The PDK used here is ASAP7 with modified .lib files: the timing, capacitance and power values were changed, while the .lef, .gds and wire RC files are unchanged. All results below are for the modified .lib, and differ from what the original PDK gives.

`src/rtl/sid_pkg.sv`:
```
// Shared constants, types and the address decoder for the SID register bank.
package sid_pkg;

    localparam int REGS_PER_VOICE = 7;

    typedef enum logic [2:0] {
        FREQ_LO = 3'd0,
        FREQ_HI = 3'd1,
        PW_LO   = 3'd2,
        PW_HI   = 3'd3,
        CONTROL = 3'd4,
        A_D     = 3'd5,
        S_R     = 3'd6
    } voice_reg_e;

    localparam logic [2:0] FC_LO_OFF    = 3'd0;
    localparam logic [2:0] FC_HI_OFF    = 3'd1;
    localparam logic [2:0] RES_FILT_OFF = 3'd2;
    localparam logic [2:0] MODE_VOL_OFF = 3'd3;
    localparam logic [2:0] POTX_OFF     = 3'd4;
    localparam logic [2:0] POTY_OFF     = 3'd5;
    localparam logic [2:0] OSC3_OFF     = 3'd6;
    localparam logic [2:0] ENV3_OFF     = 3'd7;

    typedef enum logic [1:0] {
        REGION_VOICE    = 2'd0,
        REGION_FILTER   = 2'd1,
        REGION_RO       = 2'd2,
        REGION_UNMAPPED = 2'd3
    } region_e;

    typedef struct packed {
        region_e    region;
        logic [2:0] voice;
        logic [2:0] index;
    } addr_dec_t;

    // Filter and read-only indices are offsets from the end of the voice block.
    function automatic addr_dec_t sid_decode(input logic [7:0] addr, input int unsigned num_voices);
        int unsigned a;
        int unsigned base;
        addr_dec_t   d;
        a        = {24'd0, addr};
        base     = 32'd7 * num_voices;
        d.region = REGION_UNMAPPED;
        d.voice  = 3'd0;
        d.index  = 3'd0;
        if (a < base) begin
            d.region = REGION_VOICE;
            d.voice  = 3'(a / 32'd7);
            d.index  = 3'(a % 32'd7);
        end else if (a < base + 32'd4) begin
            d.region = REGION_FILTER;
            d.index  = 3'(a - base);
        end else if (a < base + 32'd8) begin
            d.region = REGION_RO;
            d.index  = 3'(a - base);
        end else begin
            d.region = REGION_UNMAPPED;
        end
        return d;
    endfunction

endpackage

```
`src/rtl/sid_bus_latch.sv`:
```
// Data-bus latch: holds the last written byte until the decay counter runs out.
module sid_bus_latch #(
    parameter int DECAY_CYCLES = 200000
) (
    input  logic       clk,
    input  logic       rst,
    input  logic       load,
    input  logic [7:0] din,
    output logic [7:0] dout
);

    localparam int CNT_W = $clog2(DECAY_CYCLES + 1);

    logic [CNT_W-1:0] cnt_r;
    logic [7:0]       dout_r;

    // Reload on any write; otherwise count down and clear on the final step.
    always_ff @(posedge clk) begin
        if (rst) begin
            cnt_r  <= '0;
            dout_r <= 8'h00;
        end else if (load) begin
            cnt_r  <= CNT_W'(DECAY_CYCLES);
            dout_r <= din;
        end else if (cnt_r != '0) begin
            cnt_r <= cnt_r - CNT_W'(1);
            if (cnt_r == CNT_W'(1)) begin
                dout_r <= 8'h00;
            end else begin
                dout_r <= dout_r;
            end
        end else begin
            cnt_r  <= cnt_r;
            dout_r <= dout_r;
        end
    end

    assign dout = dout_r;

endmodule

```
`src/rtl/sid_reg_bank.sv`:
```
// SID-style register bank: write-only voice/filter registers, read-only sources,
// a decaying bus latch for reads of write-only addresses, and gate-edge pulses.
module sid_reg_bank
    import sid_pkg::*;
#(
    parameter  int NUM_VOICES   = 3,
    parameter  int DECAY_CYCLES = 200000,
    localparam int NUM_REGS     = 7 * NUM_VOICES + 8,
    localparam int ADDR_W       = $clog2(NUM_REGS)
) (
    input  logic                    clk,
    input  logic                    rst,
    input  logic                    w_en,
    input  logic [ADDR_W-1:0]       w_addr,
    input  logic [7:0]              w_data,
    input  logic                    rd_en,
    input  logic [ADDR_W-1:0]       rd_addr,
    output logic [7:0]              rd_data,
    output logic                    rd_valid,
    input  logic [7:0]              potx,
    input  logic [7:0]              poty,
    input  logic [7:0]              osc3,
    input  logic [7:0]              env3,
    output logic [NUM_VOICES*56-1:0] voice_regs,
    output logic [31:0]             filter_regs,
    output logic [NUM_VOICES-1:0]   gate_rise,
    output logic [NUM_VOICES-1:0]   gate_fall
);

    addr_dec_t               wr_dec_s;
    addr_dec_t               rd_dec_s;
    logic [7:0]              latch_s;
    logic [7:0]              rd_src_s;
    logic [NUM_VOICES*56-1:0] voice_regs_r;
    logic [31:0]             filter_regs_r;
    logic [NUM_VOICES-1:0]   gate_rise_r;
    logic [NUM_VOICES-1:0]   gate_fall_r;
    logic [7:0]              rd_data_r;
    logic                    rd_valid_r;

    assign wr_dec_s = sid_decode(8'(w_addr), NUM_VOICES);
    assign rd_dec_s = sid_decode(8'(rd_addr), NUM_VOICES);

    sid_bus_latch #(
        .DECAY_CYCLES (DECAY_CYCLES)
    ) u_bus_latch (
        .clk  (clk),
        .rst  (rst),
        .load (w_en),
        .din  (w_data),
        .dout (latch_s)
    );

    // Read source: live inputs for read-only offsets, bus latch for everything else.
    always_comb begin
        rd_src_s = latch_s;
        case (rd_dec_s)
            {REGION_RO, 3'd0, POTX_OFF}: rd_src_s = potx;
            {REGION_RO, 3'd0, POTY_OFF}: rd_src_s = poty;
            {REGION_RO, 3'd0, OSC3_OFF}: rd_src_s = osc3;
            {REGION_RO, 3'd0, ENV3_OFF}: rd_src_s = env3;
            default:                     rd_src_s = latch_s;
        endcase
    end

    // Register writes and gate-edge detection against the pre-write control byte.
    always_ff @(posedge clk) begin
        if (rst) begin
            voice_regs_r  <= '0;
            filter_regs_r <= 32'h0000_0000;
            gate_rise_r   <= '0;
            gate_fall_r   <= '0;
        end else begin
            for (int v = 0; v < NUM_VOICES; v++) begin
                gate_rise_r[v] <= 1'b0;
                gate_fall_r[v] <= 1'b0;
                for (int k = 0; k < REGS_PER_VOICE; k++) begin
                    if (w_en && wr_dec_s.region == REGION_VOICE &&
                        wr_dec_s.voice == 3'(v) && wr_dec_s.index == 3'(k)) begin
                        voice_regs_r[(7*v+k)*8 +: 8] <= w_data;
                        if (3'(k) == CONTROL) begin
                            gate_rise_r[v] <= w_data[0] & ~voice_regs_r[(7*v+4)*8];
                            gate_fall_r[v] <= ~w_data[0] & voice_regs_r[(7*v+4)*8];
                        end else begin
                            gate_rise_r[v] <= 1'b0;
                            gate_fall_r[v] <= 1'b0;
                        end
                    end else begin
                        voice_regs_r[(7*v+k)*8 +: 8] <= voice_regs_r[(7*v+k)*8 +: 8];
                    end
                end
            end
            for (int j = 0; j < 4; j++) begin
                if (w_en && wr_dec_s.region == REGION_FILTER && wr_dec_s.index == 3'(j)) begin
                    filter_regs_r[j*8 +: 8] <= w_data;
                end else begin
                    filter_regs_r[j*8 +: 8] <= filter_regs_r[j*8 +: 8];
                end
            end
        end
    end

    // One-cycle read pipeline; rd_data holds between reads.
    always_ff @(posedge clk) begin
        if (rst) begin
            rd_valid_r <= 1'b0;
            rd_data_r  <= 8'h00;
        end else begin
            rd_valid_r <= rd_en;
            if (rd_en) begin
                rd_data_r <= rd_src_s;
            end else begin
                rd_data_r <= rd_data_r;
            end
        end
    end

    assign voice_regs  = voice_regs_r;
    assign filter_regs = filter_regs_r;
    assign gate_rise   = gate_rise_r;
    assign gate_fall   = gate_fall_r;
    assign rd_data     = rd_data_r;
    assign rd_valid    = rd_valid_r;

endmodule

```
`config.mk`:
```
export PLATFORM = asap7
export DESIGN_NAME = sid_reg_bank
export DESIGN_NICKNAME = d
export VERILOG_FILES = /design/src/rtl/sid_pkg.sv /design/src/rtl/sid_bus_latch.sv /design/src/rtl/sid_reg_bank.sv
export SDC_FILE = /design/constraint.sdc
export NUM_CORES = 1
export LEC_CHECK = 0
export BUFFER_PORTS_ARGS = -buffer_cell BUFx2_ASAP7_75t_R
export CAP_MARGIN = 20
export CORE_ASPECT_RATIO = 1.1
export CORE_UTILIZATION = 30
export CORNER = WC
export DETAILED_ROUTE_END_ITERATION = 8
export MAX_ROUTING_LAYER = M5
export PLACE_DENSITY = 0.57
export SLEW_MARGIN = 20
export SYNTH_ARGS = -nofsm -noshare
export SYNTH_HDL_FRONTEND = slang
export SYNTH_HIERARCHICAL = 1
export SYNTH_MINIMUM_KEEP_SIZE = 0
export SYNTH_SLANG_ARGS = --single-unit
export WC_NLDM_LIB_FILES = /design/modified/asap7sc7p5t_AO_RVT_SS_nldm_211120.lib /design/modified/asap7sc7p5t_INVBUF_RVT_SS_nldm_220122.lib /design/modified/asap7sc7p5t_OA_RVT_SS_nldm_211120.lib /design/modified/asap7sc7p5t_SIMPLE_RVT_SS_nldm_211120.lib /design/modified/asap7sc7p5t_SEQ_RVT_SS_nldm_220123.lib
```
`constraint.sdc`:
```
# times in ps, capacitances in fF
create_clock -name clk -period 405 [get_ports clk]
set_clock_uncertainty 5 [all_clocks]
set_input_delay 40.5 -clock clk [delete_from_list [all_inputs] [get_ports clk]]
set_output_delay 40.5 -clock clk [all_outputs]
set_load 5 [all_outputs]
```
`asap7_excerpts/config.mk`:
```
# Some lines of asap7/config.mk
# The design's config.mk overrides what is set with ?=.
export DONT_USE_CELLS          = *x1p*_ASAP7* *xp*_ASAP7*
export DONT_USE_CELLS          += SDF* ICG*
export PLACE_DENSITY ?= 0.60
export MIN_ROUTING_LAYER       ?= M2
export MIN_CLK_ROUTING_LAYER   ?= M4
export MAX_ROUTING_LAYER       ?= M7
```
`asap7_excerpts/tech.lef`:
```
# Some lines of asap7/lef/asap7_tech_1x_201209.lef
LAYER M1
  TYPE ROUTING ;
  DIRECTION VERTICAL ;
  PITCH 0.036 ;
  WIDTH 0.018 ;
END M1
LAYER M2
  TYPE ROUTING ;
  DIRECTION HORIZONTAL ;
  WIDTH 0.018 ;
  PITCH 0.045 0.036 ;
END M2
LAYER M3
  TYPE ROUTING ;
  DIRECTION VERTICAL ;
  PITCH 0.036 ;
  WIDTH 0.018 ;
END M3
LAYER M4
  TYPE ROUTING ;
  DIRECTION HORIZONTAL ;
  PITCH 0.048 ;
  WIDTH 0.024 ;
END M4
LAYER M5
  TYPE ROUTING ;
  DIRECTION VERTICAL ;
  PITCH 0.048 ;
  WIDTH 0.024 ;
END M5
LAYER M6
  TYPE ROUTING ;
  DIRECTION HORIZONTAL ;
  PITCH 0.064 ;
  WIDTH 0.032 ;
END M6
LAYER M7
  TYPE ROUTING ;
  DIRECTION VERTICAL ;
  PITCH 0.064 ;
  WIDTH 0.032 ;
  TYPE ROUTING ;
  DIRECTION VERTICAL ;
END M7
# Some lines of asap7/lef/asap7sc7p5t_28_R_1x_220121a.lef
SITE asap7sc7p5t
  CLASS CORE ;
  SIZE 0.054 BY 0.270 ;
END asap7sc7p5t
```
`asap7_excerpts/setRC.tcl`:
```
# Some lines of asap7/setRC.tcl
# kohm/um and fF/um, for estimates until the routed wires are extracted.
set_layer_rc -layer M2 -resistance 4.62311E-02 -capacitance 1.84542E-01
set_layer_rc -layer M3 -resistance 3.63251E-02 -capacitance 1.53955E-01
set_layer_rc -layer M4 -resistance 2.03083E-02 -capacitance 1.89434E-01
set_layer_rc -layer M5 -resistance 1.93005E-02 -capacitance 1.71593E-01
set_layer_rc -layer M6 -resistance 1.18619E-02 -capacitance 1.76146E-01
set_layer_rc -layer M7 -resistance 1.25311E-02 -capacitance 1.47030E-01
set_wire_rc -signal -resistance 3.23151E-02 -capacitance 1.73323E-01
set_wire_rc -clock -resistance 5.13971E-02 -capacitance 1.44549E-01
```
`asap7_excerpts/modified/cells.lib`:
```
/* modified .lib (not the original values) */
/* An excerpt, not the whole library; the values are the modified ones that the flow read. It holds,
   for a selection of cell families, the type with the most instances after synthesis of the first
   run. It also covers part of the worst setup path after layout of the first run. Delay tables are
   given for some arcs of that path, cut to the rows and columns near its slews and loads. The other
   tables are samples, cut to their first index points. All files have the units and conditions of
   the first. Everything else is left out. */
/* /design/modified/asap7sc7p5t_AO_RVT_SS_nldm_211120.lib (modified) */
library (asap7sc7p5t_AO_RVT_SS_nldm_211120) {
  delay_model : table_lookup;
  capacitive_load_unit (1,ff);
  leakage_power_unit : "1pW";
  time_unit : "1ps";
  voltage_unit : "1V";
  input_threshold_pct_fall : 50;
  input_threshold_pct_rise : 50;
  nom_voltage : 0.63;
  output_threshold_pct_fall : 50;
  output_threshold_pct_rise : 50;
  slew_lower_threshold_pct_fall : 10;
  slew_lower_threshold_pct_rise : 10;
  slew_upper_threshold_pct_fall : 90;
  slew_upper_threshold_pct_rise : 90;
  lu_table_template (delay_template_7x7_x1) {
    variable_1 : input_net_transition;
    variable_2 : total_output_net_capacitance;
  }
  cell (AO21x1_ASAP7_75t_R) {
    area : 0.08748;
    leakage_power () {
      value : 2361.44;
    }
    pin (Y) {
      direction : output;
      function : "(A1 * A2) + (B)";
      timing () {
        related_pin : "A1";
        timing_sense : positive_unate;
        timing_type : combinational;
        cell_rise (delay_template_7x7_x1) {
          index_1 ("5, 10");
          index_2 ("0.72, 1.44");
          values ( \
            "20.6055, 24.9903", \
            "21.66, 26.0473" \
          );
        }
      }
    }
    pin (A1) {
      direction : input;
      capacitance : 0.39617;
    }
    pin (A2) {
      direction : input;
      capacitance : 0.406754;
    }
    pin (B) {
      direction : input;
      capacitance : 0.407439;
    }
  }
}
/* /design/modified/asap7sc7p5t_INVBUF_RVT_SS_nldm_220122.lib (modified) */
library (asap7sc7p5t_INVBUF_RVT_SS_nldm_211120) {
  lu_table_template (delay_template_7x7_x1) {
    variable_1 : input_net_transition;
    variable_2 : total_output_net_capacitance;
  }
  cell (BUFx2_ASAP7_75t_R) {
    area : 0.0729;
    leakage_power () {
      value : 2979.72;
    }
    pin (Y) {
      direction : output;
      function : "A";
    }
    pin (A) {
      direction : input;
      capacitance : 0.45585;
    }
  }
  cell (BUFx3_ASAP7_75t_R) {
    area : 0.08748;
    pin (Y) {
      direction : output;
      function : "A";
      timing () {
        related_pin : "A";
        timing_sense : positive_unate;
        timing_type : combinational;
        cell_rise (delay_template_7x7_x1) {
          index_1 ("20, 40");
          index_2 ("2.88, 5.76");
          values ( \
            "25.3192, 30.809", \
            "30.853, 36.318" \
          );
        }
      }
    }
    pin (A) {
      direction : input;
      capacitance : 0.528936;
    }
  }
  cell (INVx1_ASAP7_75t_R) {
    area : 0.04374;
    leakage_power () {
      value : 1216.31;
    }
    pin (Y) {
      direction : output;
      function : "!A";
      timing () {
        related_pin : "A";
        timing_sense : negative_unate;
        timing_type : combinational;
        cell_rise (delay_template_7x7_x1) {
          index_1 ("5, 10, 20");
          index_2 ("0.72, 1.44, 2.88");
          values ( \
            "11.1284, 16.3781, 26.7441", \
            "13.1102, 18.3961, 28.774", \
            "17.0352, 22.4323, 32.8335" \
          );
        }
      }
    }
    pin (A) {
      direction : input;
      capacitance : 0.613492;
    }
  }
}
/* /design/modified/asap7sc7p5t_OA_RVT_SS_nldm_211120.lib (modified) */
library (asap7sc7p5t_OA_RVT_SS_nldm_211120) {
  lu_table_template (delay_template_7x7_x1) {
    variable_1 : input_net_transition;
    variable_2 : total_output_net_capacitance;
  }
  power_lut_template (power_template_7x7_x1) {
    variable_1 : input_transition_time;
    variable_2 : total_output_net_capacitance;
  }
  cell (OA211x2_ASAP7_75t_R) {
    area : 0.11664;
    pin (Y) {
      direction : output;
      function : "(A1 * B * C) + (A2 * B * C)";
      timing () {
        related_pin : "A1";
        timing_sense : positive_unate;
        timing_type : combinational;
        cell_fall (delay_template_7x7_x1) {
          index_1 ("40, 80");
          index_2 ("1.44, 2.88");
          values ( \
            "55.7484, 61.7287", \
            "64.6465, 70.6843" \
          );
        }
      }
    }
    pin (A1) {
      direction : input;
      capacitance : 0.479669;
    }
    pin (A2) {
      direction : input;
      capacitance : 0.510287;
    }
    pin (B) {
      direction : input;
      capacitance : 0.386839;
    }
    pin (C) {
      direction : input;
      capacitance : 0.397665;
    }
  }
  cell (OAI21x1_ASAP7_75t_R) {
    area : 0.11664;
    leakage_power () {
      value : 2443.79;
    }
    pin (Y) {
      direction : output;
      function : "(!A1 * !A2) + (!B)";
      internal_power () {
        related_pin : "B";
        when : "(!A1 * A2)";
        rise_power (power_template_7x7_x1) {
          index_1 ("5, 10");
          index_2 ("0.72, 1.44");
          values ( \
            "0.197838, 0.200313", \
            "0.194321, 0.196791" \
          );
        }
      }
    }
    pin (A1) {
      direction : input;
      capacitance : 1.08993;
    }
    pin (A2) {
      direction : input;
      capacitance : 0.926829;
    }
    pin (B) {
      direction : input;
      capacitance : 1.23761;
    }
  }
}
/* /design/modified/asap7sc7p5t_SIMPLE_RVT_SS_nldm_211120.lib (modified) */
library (asap7sc7p5t_SIMPLE_RVT_SS_nldm_211120) {
  lu_table_template (delay_template_7x7_x1) {
    variable_1 : input_net_transition;
    variable_2 : total_output_net_capacitance;
  }
  power_lut_template (power_template_7x7_x1) {
    variable_1 : input_transition_time;
    variable_2 : total_output_net_capacitance;
  }
  cell (AND3x1_ASAP7_75t_R) {
    area : 0.08748;
    leakage_power () {
      value : 1628.42;
    }
    pin (Y) {
      direction : output;
      function : "(A * B * C)";
    }
    pin (A) {
      direction : input;
      capacitance : 0.565128;
    }
    pin (B) {
      direction : input;
      capacitance : 0.526467;
    }
    pin (C) {
      direction : input;
      capacitance : 0.525653;
    }
  }
  cell (AND4x1_ASAP7_75t_R) {
    area : 0.10206;
    pin (Y) {
      direction : output;
      function : "(A * B * C * D)";
      timing () {
        related_pin : "C";
        timing_sense : positive_unate;
        timing_type : combinational;
        cell_rise (delay_template_7x7_x1) {
          index_1 ("20, 40");
          index_2 ("5.76, 11.52");
          values ( \
            "75.5431, 109.493", \
            "79.0219, 112.969" \
          );
        }
      }
    }
    pin (A) {
      direction : input;
      capacitance : 0.569653;
    }
    pin (B) {
      direction : input;
      capacitance : 0.526269;
    }
    pin (C) {
      direction : input;
      capacitance : 0.522528;
    }
    pin (D) {
      direction : input;
      capacitance : 0.542275;
    }
  }
  cell (NAND2x1_ASAP7_75t_R) {
    area : 0.08748;
    leakage_power () {
      value : 1376.87;
    }
    pin (Y) {
      direction : output;
      function : "(!A) + (!B)";
      timing () {
        related_pin : "A";
        timing_sense : negative_unate;
        timing_type : combinational;
        cell_rise (delay_template_7x7_x1) {
          index_1 ("5, 10");
          index_2 ("0.72, 1.44");
          values ( \
            "14.1904, 18.69", \
            "15.7491, 20.2874" \
          );
        }
      }
    }
    pin (A) {
      direction : input;
      capacitance : 0.924899;
    }
    pin (B) {
      direction : input;
      capacitance : 0.924444;
    }
  }
  cell (NOR2x1_ASAP7_75t_R) {
    area : 0.08748;
    leakage_power () {
      value : 1474.26;
    }
    pin (Y) {
      direction : output;
      function : "(!A * !B)";
      timing () {
        related_pin : "A";
        timing_sense : negative_unate;
        timing_type : combinational;
        cell_fall (delay_template_7x7_x1) {
          index_1 ("40, 80, 160");
          index_2 ("0.72, 1.44");
          values ( \
            "30.2831, 36.2815", \
            "41.7053, 49.7673", \
            "58.0076, 69.1311" \
          );
        }
      }
    }
    pin (A) {
      direction : input;
      capacitance : 0.799174;
    }
    pin (B) {
      direction : input;
      capacitance : 0.812306;
    }
  }
  cell (OR3x1_ASAP7_75t_R) {
    area : 0.08748;
    leakage_power () {
      value : 1538.23;
    }
    pin (Y) {
      direction : output;
      function : "(A) + (B) + (C)";
      timing () {
        related_pin : "A";
        timing_sense : positive_unate;
        timing_type : combinational;
        cell_rise (delay_template_7x7_x1) {
          index_1 ("5, 10, 20");
          index_2 ("0.72, 1.44, 2.88");
          values ( \
            "22.1384, 27.7469, 38.4938", \
            "24.1454, 29.7814, 40.579", \
            "28.1479, 33.754, 44.4289" \
          );
        }
      }
      internal_power () {
        related_pin : "C";
        rise_power (power_template_7x7_x1) {
          index_1 ("5, 10, 20");
          index_2 ("0.72, 1.44");
          values ( \
            "0.0527612, 0.0546536", \
            "0.0517066, 0.0535996", \
            "0.0491203, 0.0507137" \
          );
        }
      }
    }
    pin (A) {
      direction : input;
      capacitance : 0.532704;
    }
    pin (B) {
      direction : input;
      capacitance : 0.495576;
    }
    pin (C) {
      direction : input;
      capacitance : 0.496081;
    }
  }
}
/* /design/modified/asap7sc7p5t_SEQ_RVT_SS_nldm_220123.lib (modified) */
library (asap7sc7p5t_SEQ_RVT_SS_nldm_220123) {
  lu_table_template (delay_template_7x7) {
    variable_1 : input_net_transition;
    variable_2 : total_output_net_capacitance;
  }
  power_lut_template (passive_power_template_7x1) {
    variable_1 : input_transition_time;
  }
  cell (DFFHQNx1_ASAP7_75t_R) {
    area : 0.2916;
    leakage_power () {
      value : 3714.92;
    }
    pin (QN) {
      direction : output;
      function : "IQN";
      timing () {
        related_pin : "CLK";
        timing_sense : non_unate;
        timing_type : rising_edge;
        cell_rise (delay_template_7x7) {
          index_1 ("5, 10, 20");
          index_2 ("0.72, 1.44, 2.88");
          values ( \
            "76.4718, 84.9535, 98.8419", \
            "78.4776, 86.9535, 100.848", \
            "82.5626, 91.0331, 104.923" \
          );
        }
      }
    }
    pin (CLK) {
      direction : input;
      capacitance : 0.384109;
      internal_power () {
        when : "(!D * !QN)";
        fall_power (passive_power_template_7x1) {
          index_1 ("5, 10, 20");
          values ( \
            "0.43325, 0.431231, 0.427298" \
          );
        }
      }
    }
    pin (D) {
      direction : input;
      capacitance : 0.451264;
    }
    ff (IQN,IQNN) {
      clocked_on : "CLK";
      next_state : "!D";
    }
  }
}
```
Results with the modified .lib:
[Cells and area after synthesis of the first run, for the excerpt's cell types]
Instances and area
  INVx1: count 248, area 10.848 sq um
  DFFHQNx1: count 241, area 70.276 sq um
  OR3x1: count 149, area 13.035 sq um
  OAI21x1: count 142, area 16.563 sq um
  BUFx2: count 84, area 6.124 sq um
  OA211x2: count 73, area 8.515 sq um
  NAND2x1: count 70, area 6.124 sq um
  AO21x1: count 36, area 3.149 sq um
  AND3x1: count 30, area 2.624 sq um
  AND4x1: count 22, area 2.245 sq um
  NOR2x1: count 17, area 1.487 sq um
  BUFx3: count 4, area 0.350 sq um
  other types (25): count 121, area 14.463 sq um
  all cells: count 1237, area 155.802 sq um

[Cell delays on the worst setup path of the routed design of the first run]
With extracted wires. A load is pins plus wire; the timer also models wire resistance, so a delay can differ from the table's value at that load.
Launch
  path kind: register to register
  launch clock arrival: 93.3 ps
Arcs
  DFFHQNx1: pins CLK->QN, edge in and out rise->rise, input wire delay 0.0 ps, slew at the input 18.2 ps, fanout 2, output load 1.23 fF, cell delay 87.8 ps, output arrival 181.1 ps
  BUFx3: pins A->Y, edge in and out rise->rise, input wire delay 0.1 ps, slew at the input 39.3 ps, fanout 6, output load 5.29 fF, cell delay 35.0 ps, output arrival 216.1 ps
  AND3x1: pins B->Y, edge in and out rise->rise, input wire delay 0.3 ps, slew at the input 26.6 ps, fanout 2, output load 1.29 fF, cell delay 39.6 ps, output arrival 255.9 ps
  AND4x1: pins C->Y, edge in and out rise->rise, input wire delay 0.1 ps, slew at the input 26.0 ps, fanout 7, output load 7.12 fF, cell delay 84.1 ps, output arrival 340.1 ps
  NOR2x1: pins A->Y, edge in and out rise->fall, input wire delay 1.0 ps, slew at the input 104.7 ps, fanout 2, output load 1.26 fF, cell delay 53.4 ps, output arrival 394.6 ps
  OA211x2: pins A1->Y, edge in and out fall->fall, input wire delay 0.1 ps, slew at the input 51.7 ps, fanout 1, output load 0.50 fF, cell delay 54.4 ps, output arrival 449.1 ps
At the end point
  arrival: 449.1 ps
  data required time: 480.8 ps
  path slack: 31.6 ps

Results with the modified .lib:
==> run_results.csv, run 1 <==
group,metric,value,unit
critical_path,reg2reg_from,"u_bus_latch/cnt_r[8]$_SDFFE_PP0P_",
detailed_routing,routed_wl,4379,µm
floorplanning,placementRows,88,
critical_path,cp_max_fo,7,
critical_path,critPathLaunch,"u_bus_latch/cnt_r[8]$_SDFFE_PP0P_",
finish,syn_to_final_growth,18.42,%
finish,drive_gt1_share,32.48,%
timing,rsz0062_at_grt,"false",
critical_path,end_kind,"flip-flop",
pwr,pwr-share-seq,50.1,%
cts,cts_made_buffers,16,
detailed_routing,vias_per_cell,7.214,
placed_design,gp_congestion,0.5939,
cts,cts_resized,0,
pwr,p_switching,0.0002807,W
detailed_routing,dr.pass1.iters,4,
timing,fmax,2.678,GHz
critical_path,crit_end,"u_bus_latch/cnt_r[6]$_SDFFE_PP0P_",
grt,grt.busiest_layer,"M2",
pwr,internal_power,0.0008270,W
grt,grt_pass1_vias,11160,
critical_path,r2r_end,"u_bus_latch/cnt_r[6]$_SDFFE_PP0P_",
grt,grt_use_total,10.78,%
critical_path,critical_path_required,481,ps
cts,h-tree-depth,1,
cts,clock_path_buffers,3,
detailed_routing,wl_m4,400,µm
finish,nNetsFinal,1534,
pwr,pwr-share-clk,38.1,%
timing,tns,0,ps
floorplanning,dieArea,614.6,µm²
detailed_routing,detail-route-antenna-nets,0,
grt,m4_usage,2.361,%
yosys,ys_warn_count,33,
yosys,synth_nets,1291,
critical_path,critPathKind,"flip-flop to flip-flop",
timing,hold_viol,0,
pwr,finalPower,0.001111,W
pwr,swShare,25.26,%
cts,clockRootBuffer,"BUFx8",
grt,use_m2,19.18,%
detailed_routing,vias,12020,
floorplanning,pin_count,269,
yosys,synth.avg_cell_area,0.1260,µm²
yosys,ys.flop_type,"DFFHQNx1",
pwr,leakage,3650,nW
grt,gr-usage-m3,16.91,%
placed_design,hpwl,3108,µm
grt,grt_max_degree,91,
critical_path,cp_data_arrival_time,449,ps
timing,finalCritPeriodShare,92.19,%
yosys,async_flop_share,0,%
floorplanning,dieHeight,25.90,µm
yosys,synth_area,155.8,µm²
cts,cts_tree,"built",
finish,diodes,0,
detailed_routing,drc,0,
cts,clk_latency,93,ps
timing,max_slew_margin,31.87,%
timing,tightestPinTransition,218.0,ps
detailed_routing,routedWlPerCell,2.628,µm
pwr,max-vdd-ir-drop,0.003604,V
detailed_routing,drt_iter0_drc,361,
detailed_routing,dr_wl_m3,2143,µm
floorplanning,start_util,30.28,%
hold_path,hp-class,"primary input to flip-flop",
detailed_routing,wl_m2,1701,µm
timing,slew_viol_final,0,
cts,path_clk_slew,18,ps
pwr,power_density,6023,nW/µm²
status,outcome,"finished clean",
timing,finalSetupViolations,0,
yosys,postSynthCellCount,1237,
pwr,combPwrFrac,11.8,%
yosys,synth_seq_cells,241,
critical_path,ff2ff_setup_slack,32,ps
yosys,post_synth_num_cell_types,37,
grt,grt_pass1_wl,6434,µm
yosys,synth_seq_area_share,45.11,%
job,drv_cap,0,
grt,grt.overflow.total,0,
floorplanning,coreArea,514.5,µm²
timing,fin_crit,373.4,ps
critical_path,reg2regPathDepth,5,
critical_path,worstSetupStartpointType,"flip-flop",
floorplanning,die_w,23.73,µm
cts,clock-sinks,241,
placed_design,port_buffers,268,
==> Yosys cell counts (2+ instances only) <==
cell	n	share of area (%)
OR5x1	8	0.60
BUFx6f	4	0.37
AND2x2	15	0.84
BUFx2	84	3.9
INVx1	248	7.0
AO32x1	7	0.52
OR4x1	14	0.92
OR3x1	149	8.4
AND4x1	22	1.4
AOI21x1	2	0.15
AO21x1	36	2.0
DFFHQNx1	241	45
AND3x1	30	1.7
AND4x2	4	0.30
OA21x2	23	1.5
AO222x2	2	0.22
INVx2	2	0.075
NOR2x1	17	0.95
AND5x1	15	1.1
BUFx3	4	0.22
AO31x2	3	0.45
OAI21x1	142	11
OR2x2	3	0.17
NAND3x1	2	0.21
BUFx4f	2	0.15
OA211x2	73	5.5
OA22x2	3	0.28
NAND2x1	70	3.9
OA31x2	4	0.56
==> flip-flops by register name (all words and copies together) (netlist names) <==
name and flops:
filter_regs 32, u_bus_latch/cnt_r 18, gate_fall 3, u_bus_latch/dout 8, rd_valid 1, rd_data 8, gate_rise 3, voice_regs 168
==> placed cells by master, fill, tap and decap left out, drive strengths merged <==
cell,Yosys,layout
OR5,8,8
AOI21,2,2
OR4,15,15
OR3,149,149
AND5,15,15
AO222,2,2
NOR2,17,17
CKINVDC,0,2
INV,250,256
NAND3,2,2
AND3,30,30
OAI22,1,1
OAI21,142,142
AO211,1,1
NAND2,71,71
BUF,94,339
OA211,73,73
OR2,4,4
AND2,16,16
DFFHQN,241,241
AO31,3,3
OA22,3,3
AOI211,1,1
OA21,23,23
NOR3,1,1
AO32,7,7
OA31,4,4
AND4,26,26
AO21,36,36
==> cell families (layout without fill, tap and decap cells) <==
group | count (synthesis) | after routing | share of synthesized area [%]
buffers and inverters | 344 | 597 | 11.72
and+or+nand+nor | 354 | 354 | 21.01
DFF | 241 | 241 | 45.11
AOI/OAI and AO/OA | 298 | 298 | 22.17
==> final cells by class <==
type                    count  area, µm²
fillers                  2483      330.0
flip-flops and latches    241      70.28
multi-input cells         652      67.27
repair buffers            319      24.07
inverters                 250      10.98
clock buffers              20      5.628
well taps                 176      5.132
clock inverters             8      1.137
==> how the worst min path moves through the flow <==
stage	start	end	slack, ps	cells past startpoint
6_report	w_data[4]	u_bus_latch/dout[4]$_SDFFE_PP0P_	2	2
5_1_grt	w_data[4]	u_bus_latch/dout[4]$_SDFFE_PP0P_	0.2	2
4_1_cts	w_data[4]	u_bus_latch/dout[4]$_SDFFE_PP0P_	0.4	2
3_5_place_dp	rst	u_bus_latch/dout[6]$_SDFFE_PP0P_	77	2
3_3_place_gp	rst	u_bus_latch/dout[6]$_SDFFE_PP0P_	77	2
2_1_floorplan	w_data[6]	u_bus_latch/dout[6]$_SDFFE_PP0P_	39	2
==> worst max-delay path, cell delays in order (launching register included) <==
cell,delay [ps]
DFFHQNx1,88
BUFx3,35
AND3x1,40
AND4x1,84
NOR2x1,53
OA211x2,54
==> power by group through the flow <==
stage	Clock (W)	Sequential, W	Combinational [W]
after CTS	0.000430	0.000557	0.000132
final	0.000423	0.000557	0.000131
after global placement	0	0.000572	0.000129
after floorplan	0	0.000573	0.0000981
after detailed placement	0	0.000572	0.000130
after global routing	0.000446	0.000557	0.000137
==> layer usage <==
layer  share of wire, %  vias to the layer above
M7                    0                        -
M6                    0                        0
M5                  3.1                        0
M4                  9.1                      148
M3                   49                      738
M2                   39                     6534
M1                    -                     4598
==> per-stage QoR <==
stage | cells | utilization, % | worst slack [ps] | cell area, µm² | hold slack, ps
4_1_cts | 1666 | 35.86 | 35.01 | 184.5 | 0.3517
3_5_place_dp | 1629 | 34.42 | 39.05 | 177.1 | 76.94
2_1_floorplan | 1237 | - | 44.73 | 155.8 | 39.03
3_3_place_gp | 1629 | 34.42 | 41.16 | 177.1 | 76.70
5_1_grt | 1666 | 35.86 | 19.55 | 184.5 | 0.2235
6_report | 1666 | 35.86 | 31.63 | 184.5 | 1.581
==> repair_timing <==
action | in CTS | in global routing
setup buffers | 0 | 0
setup endpoints to repair | 0 | 0
endpoints found under the hold margin | 9 | 0
hold buffers | 9 | 0
No activity file was read; power rests on OpenSTA's default activity.
==> run 2: changes to the inputs <==
Settings changed: PLACE_DENSITY 0.57 to 0.56.
Results with the modified .lib:
==> run_results.csv, run 2 (synthesized netlist as in run 1, its figures left out) <==
group,metric,value,unit
critical_path,end_kind,"flip-flop",
grt,grt_pass1_vias,11100,
timing,final.setup.worst_slack,30.51,ps
detailed_routing,drc,0,
placed_design,hpwl,3190,µm
floorplanning,coreArea,514.5,µm²
timing,finalSetupViolations,0,
pwr,finalPower,0.001086,W
cts,clk_latency,95,ps
grt,grt_pass1_wl,6426,µm
cts,clockRootBuffer,"BUFx8",
placed_design,gp_congestion,0.6043,
finish,largest_reg_flops,168,
finish,diodes,0,
timing,hold_viol,0,
cts,h-tree-depth,1,
detailed_routing,routedWlPerCell,2.617,µm
floorplanning,dieHeight,25.90,µm
finish,mostFrequentLayoutCell,"BUFx2",
floorplanning,dieArea,614.6,µm²
timing,tns,0,ps
floorplanning,die_w,23.73,µm
placed_design,port_buffers,268,
finish,nNetsFinal,1539,
critical_path,worstSetupStartpointType,"flip-flop",
timing,whs,3.686,ps
pwr,power_density,5899,nW/µm²
critical_path,cp_data_arrival_time,453,ps
floorplanning,start_util,30.28,%
timing,slew_viol_final,0,
floorplanning,pin_count,269,
timing,rsz0062_at_grt,"false",
hold_path,hp-class,"primary input to flip-flop",
grt,grt.overflow.total,0,
critical_path,ff2ff_setup_slack,31,ps
critical_path,cp_max_fo,7,
critical_path,critPathKind,"flip-flop to flip-flop",
grt,grt_use_total,10.76,%
grt,grt_max_degree,85,
timing,tightestPinTransition,206.3,ps
timing,fin_crit,374.5,ps
detailed_routing,vias,11830,
cts,clock_path_buffers,3,
timing,finalCritPeriodShare,92.47,%
finish,drive_gt1_share,32.66,%
detailed_routing,detail-route-antenna-nets,0,
critical_path,critical_path_required,484,ps
critical_path,reg2regPathDepth,4,
finish,fillers,2466,
pwr,max-vdd-ir-drop,0.003960,V
detailed_routing,vias_per_cell,7.085,
finish,syn_to_final_growth,18.17,%
pwr,leakage,3642,nW
timing,fmax,2.670,GHz
cts,cts_made_buffers,16,
status,outcome,"finished clean",
detailed_routing,dr.pass1.iters,4,
detailed_routing,routed_wl,4371,µm
hold_path,holdPathStages,2,
finish,mostFrequentLayoutCells,"BUFx2, INVx1, DFFHQNx1",
timing,max_slew_margin,35.54,%
cts,clock-sinks,241,
floorplanning,placementRows,88,
placed_design,dp_slack,36.84,ps
cts,path_clk_slew,17,ps
detailed_routing,drt_iter0_drc,178,
job,drv_cap,0,
cts,cts_tree,"built",
==> run 2: cell count changes in the layout (fill, tap and decap cells not counted) <==
cell	before	now
BUFx2	276	278
CKINVDCx10	0	1
CKINVDCx5p33	1	0
BUFx3	39	44
INVx5	2	1
BUFx16f	14	13
INVx2	3	2
INVx4	0	2
BUFx6f	3	2
INVx3	3	4
CKINVDCx6p67	1	0
BUFx12f	1	0
==> run 2: timing repair <==
item | CTS | global route
setup buffers | 0 | 0
hold endpoints to repair | 10 | 0
resized for setup | 0 | 0
hold buffers | 10 | 0
==> run 2: layout make-up <==
cell class,instances,area (µm²),share of cell area [%]
Clock buffer,19,5.118,2.780
Clock inverter,8,0.9040,0.4910
Inverter,250,10.98,5.963
Multi-Input combinational cell,652,67.27,36.54
Sequential cell,241,70.28,38.17
Tap cell,176,5.132,2.787
Timing Repair Buffer,324,24.44,13.27
==> run 2: power breakdown <==
group | internal, W | switching, W
Clock | 0.000212 | 0.000186
Combinational | 0.0000439 | 0.0000841
Sequential | 0.000551 | 0.00000613
==> run 2: path summary, 6_finish.rpt <==
kind,end,start
setup / recovery,u_bus_latch/cnt_r[6]$_SDFFE_PP0P_,u_bus_latch/cnt_r[7]$_SDFFE_PP0P_
hold / removal,u_bus_latch/dout[0]$_SDFFE_PP0P_,w_data[0]
setup reg to reg,u_bus_latch/cnt_r[6]$_SDFFE_PP0P_,u_bus_latch/cnt_r[7]$_SDFFE_PP0P_
hold reg to reg,gate_rise[0]$_SDFF_PP0_,voice_regs[32]$_SDFFE_PP0P_
==> run 2: critical path: stages, from the launching register on <==
cell and delay (ps):
DFFHQNx1 89, AND4x2 71, AND4x1 87, NOR2x1 54, OA211x2 56
==> run 2: stage by stage <==
| stage | utilization, % | instances | area (µm²) |
|---|---|---|---|
| 2_1_floorplan | - | 1237 | 155.8 |
| 3_3_place_gp | 34.47 | 1633 | 177.4 |
| 3_5_place_dp | 34.47 | 1633 | 177.4 |
| 4_1_cts | 35.79 | 1670 | 184.1 |
| 5_1_grt | 35.79 | 1670 | 184.1 |
| 6_report | 35.79 | 1670 | 184.1 |
==> run 2: routing by layer <==
| metal | wire length, µm | GRT usage, % | vias up |
|---|---|---|---|
| M1 | - | - | 4607 |
| M2 | 1722 | 18.71 | 6404 |
| M3 | 2093 | 16.65 | 680 |
| M4 | 420 | 3.163 | 141 |
| M5 | 135 | 1.781 | 0 |
| M6 | 0 | - | 0 |
| M7 | 0 | - | - |
==> run 3: changes to the inputs <==
Settings changed: CELL_PAD_IN_SITES_DETAIL_PLACEMENT set to 1, CELL_PAD_IN_SITES_GLOBAL_PLACEMENT set to 2, CTS_CLUSTER_SIZE set to 10, PLACE_DENSITY 0.56 to 0.77.
Results with the modified .lib:
==> run_results.csv, run 3 (synthesized netlist as in run 1, its figures left out) <==
group,metric,value,unit
timing,finalCritPeriodShare,91.39,%
floorplanning,dieArea,614.6,µm²
floorplanning,placementRows,88,
hold_path,hp-class,"primary input to flip-flop",
pwr,pwr-share-seq,44.6,%
cts,cts_tree,"built",
detailed_routing,vias_per_cell,7.152,
cts,cts_resized,0,
floorplanning,start_util,30.28,%
finish,syn_to_final_growth,20.87,%
timing,hold_viol,0,
grt,grt_pass1_wl,6723,µm
finish,nNetsFinal,1556,
cts,h-tree-depth,1,
job,drv_cap,0,
cts,clk_latency,106,ps
hold_path,hp-start,"rst",
critical_path,cp_max_fo,7,
detailed_routing,detail-route-antenna-nets,0,
timing,max_slew_margin,43.71,%
detailed_routing,routedWlPerCell,2.696,µm
detailed_routing,drc,0,
detailed_routing,vias,12010,
grt,grt_max_degree,141,
placed_design,gp_congestion,0.5914,
hold_path,whs_endpoint,"u_bus_latch/dout[6]$_SDFFE_PP0P_",
critical_path,reg2reg_from,"u_bus_latch/cnt_r[13]$_SDFFE_PP0P_",
pwr,power_density,6680,nW/µm²
pwr,combPwrFrac,10.7,%
pwr,internal_power,0.0009642,W
detailed_routing,routed_wl,4526,µm
finish,largest_reg_flops,168,
floorplanning,die_w,23.73,µm
placed_design,port_buffers,268,
finish,diodes,0,
pwr,finalPower,0.001258,W
critical_path,ff2ff_setup_slack,35,ps
timing,slew_viol_final,0,
cts,path_clk_slew,13,ps
pwr,max-vdd-ir-drop,0.003226,V
critical_path,worstSetupStartpointType,"flip-flop",
pwr,p_switching,0.0002900,W
grt,grt_pass1_vias,11630,
floorplanning,dieHeight,25.90,µm
placed_design,hpwl,3284,µm
timing,fmax,2.702,GHz
cts,cts_made_buffers,28,
critical_path,critPathLaunch,"u_bus_latch/cnt_r[13]$_SDFFE_PP0P_",
timing,tightestPinTransition,180.1,ps
critical_path,reg2regPathDepth,4,
pwr,swShare,23.05,%
status,outcome,"finished clean",
cts,clockRootBuffer,"BUFx8",
critical_path,critPathKind,"flip-flop to flip-flop",
cts,clock_path_buffers,3,
floorplanning,coreArea,514.5,µm²
grt,grt_use_total,11.21,%
finish,mostFrequentLayoutCell,"BUFx2",
critical_path,critical_path_required,494,ps
timing,tns,0,ps
timing,fin_crit,370.1,ps
timing,finalSetupViolations,0,
cts,clock-sinks,241,
pwr,leakage,3798,nW
critical_path,cp_data_arrival_time,459,ps
finish,mostFrequentLayoutCells,"BUFx2, INVx1, DFFHQNx1",
floorplanning,pin_count,269,
detailed_routing,drt_iter0_drc,304,
detailed_routing,dr.pass1.iters,4,
finish,fillers,3038,
timing,rsz0062_at_grt,"false",
finish,drive_gt1_share,33.07,%
critical_path,end_kind,"flip-flop",
hold_path,holdPathStages,4,
pwr,pwr-share-clk,44.7,%
grt,grt.overflow.total,0,
critical_path,r2r_end,"u_bus_latch/cnt_r[10]$_SDFFE_PP0P_",
==> run 3: through the flow <==
step                hold slack, ps  cells  setup WS (ps)  instance area [µm²]  utilization, %
floorplan                    39.03   1237          44.73                155.8               -
global placement             61.09   1631          30.98                177.3           34.46
detailed placement           60.83   1631          25.35                177.3           34.46
CTS                         0.7374   1677          35.18                187.4           36.43
global route                 2.068   1679          22.28                188.3           36.60
finish                       5.198   1679          34.87                188.3           36.60
==> run 3: cell type report <==
class	count	area, µm²	share of cell area (%)
Clock buffer	30	8.938	4.746
Clock inverter	1	0.1021	0.05420
Inverter	250	10.98	5.830
Timing Repair Buffer	329	25.62	13.60
Sequential cell	241	70.28	37.32
Tap cell	176	5.132	2.725
Multi-Input combinational cell	652	67.27	35.72
==> run 3: routing by layer <==
metal	part of all wire, %	vias to the layer above	wire length (µm)	GRT usage [%]
M7	0	-	0	-
M6	0	0	0	-
M5	3.1	0	140	1.969
M4	8.2	156	372	2.588
M3	49	621	2207	17.84
M2	40	6598	1805	19.44
M1	-	4633	-	-
==> run 3: worst max-delay path by stage <==
stage / endpoint
global placement: u_bus_latch/cnt_r[6]$_SDFFE_PP0P_
CTS: u_bus_latch/cnt_r[10]$_SDFFE_PP0P_
floorplan: u_bus_latch/cnt_r[8]$_SDFFE_PP0P_
detailed placement: u_bus_latch/cnt_r[8]$_SDFFE_PP0P_
finish: u_bus_latch/cnt_r[10]$_SDFFE_PP0P_
global route: u_bus_latch/cnt_r[6]$_SDFFE_PP0P_
==> run 3: critical path, stage by stage, from the launching register on <==
cell      delay (ps)
DFFHQNx1         108
AND5x1            63
AND2x4            43
OR5x1             83
OA211x2           55
==> run 3: power by group through the flow <==
stage	Combinational, W	Clock, W	Sequential (W)
6_report	0.000134	0.000563	0.000561
3_3_place_gp	0.000130	0	0.000572
4_1_cts	0.000133	0.000570	0.000561
2_1_floorplan	0.0000981	0	0.000573
5_1_grt	0.000141	0.000589	0.000561
3_5_place_dp	0.000131	0	0.000572
==> run 3: repair_timing <==
action / CTS / global route
hold buffers: 15 / 0
setup buffers: 0 / 0
hold endpoints to repair: 23 / 0
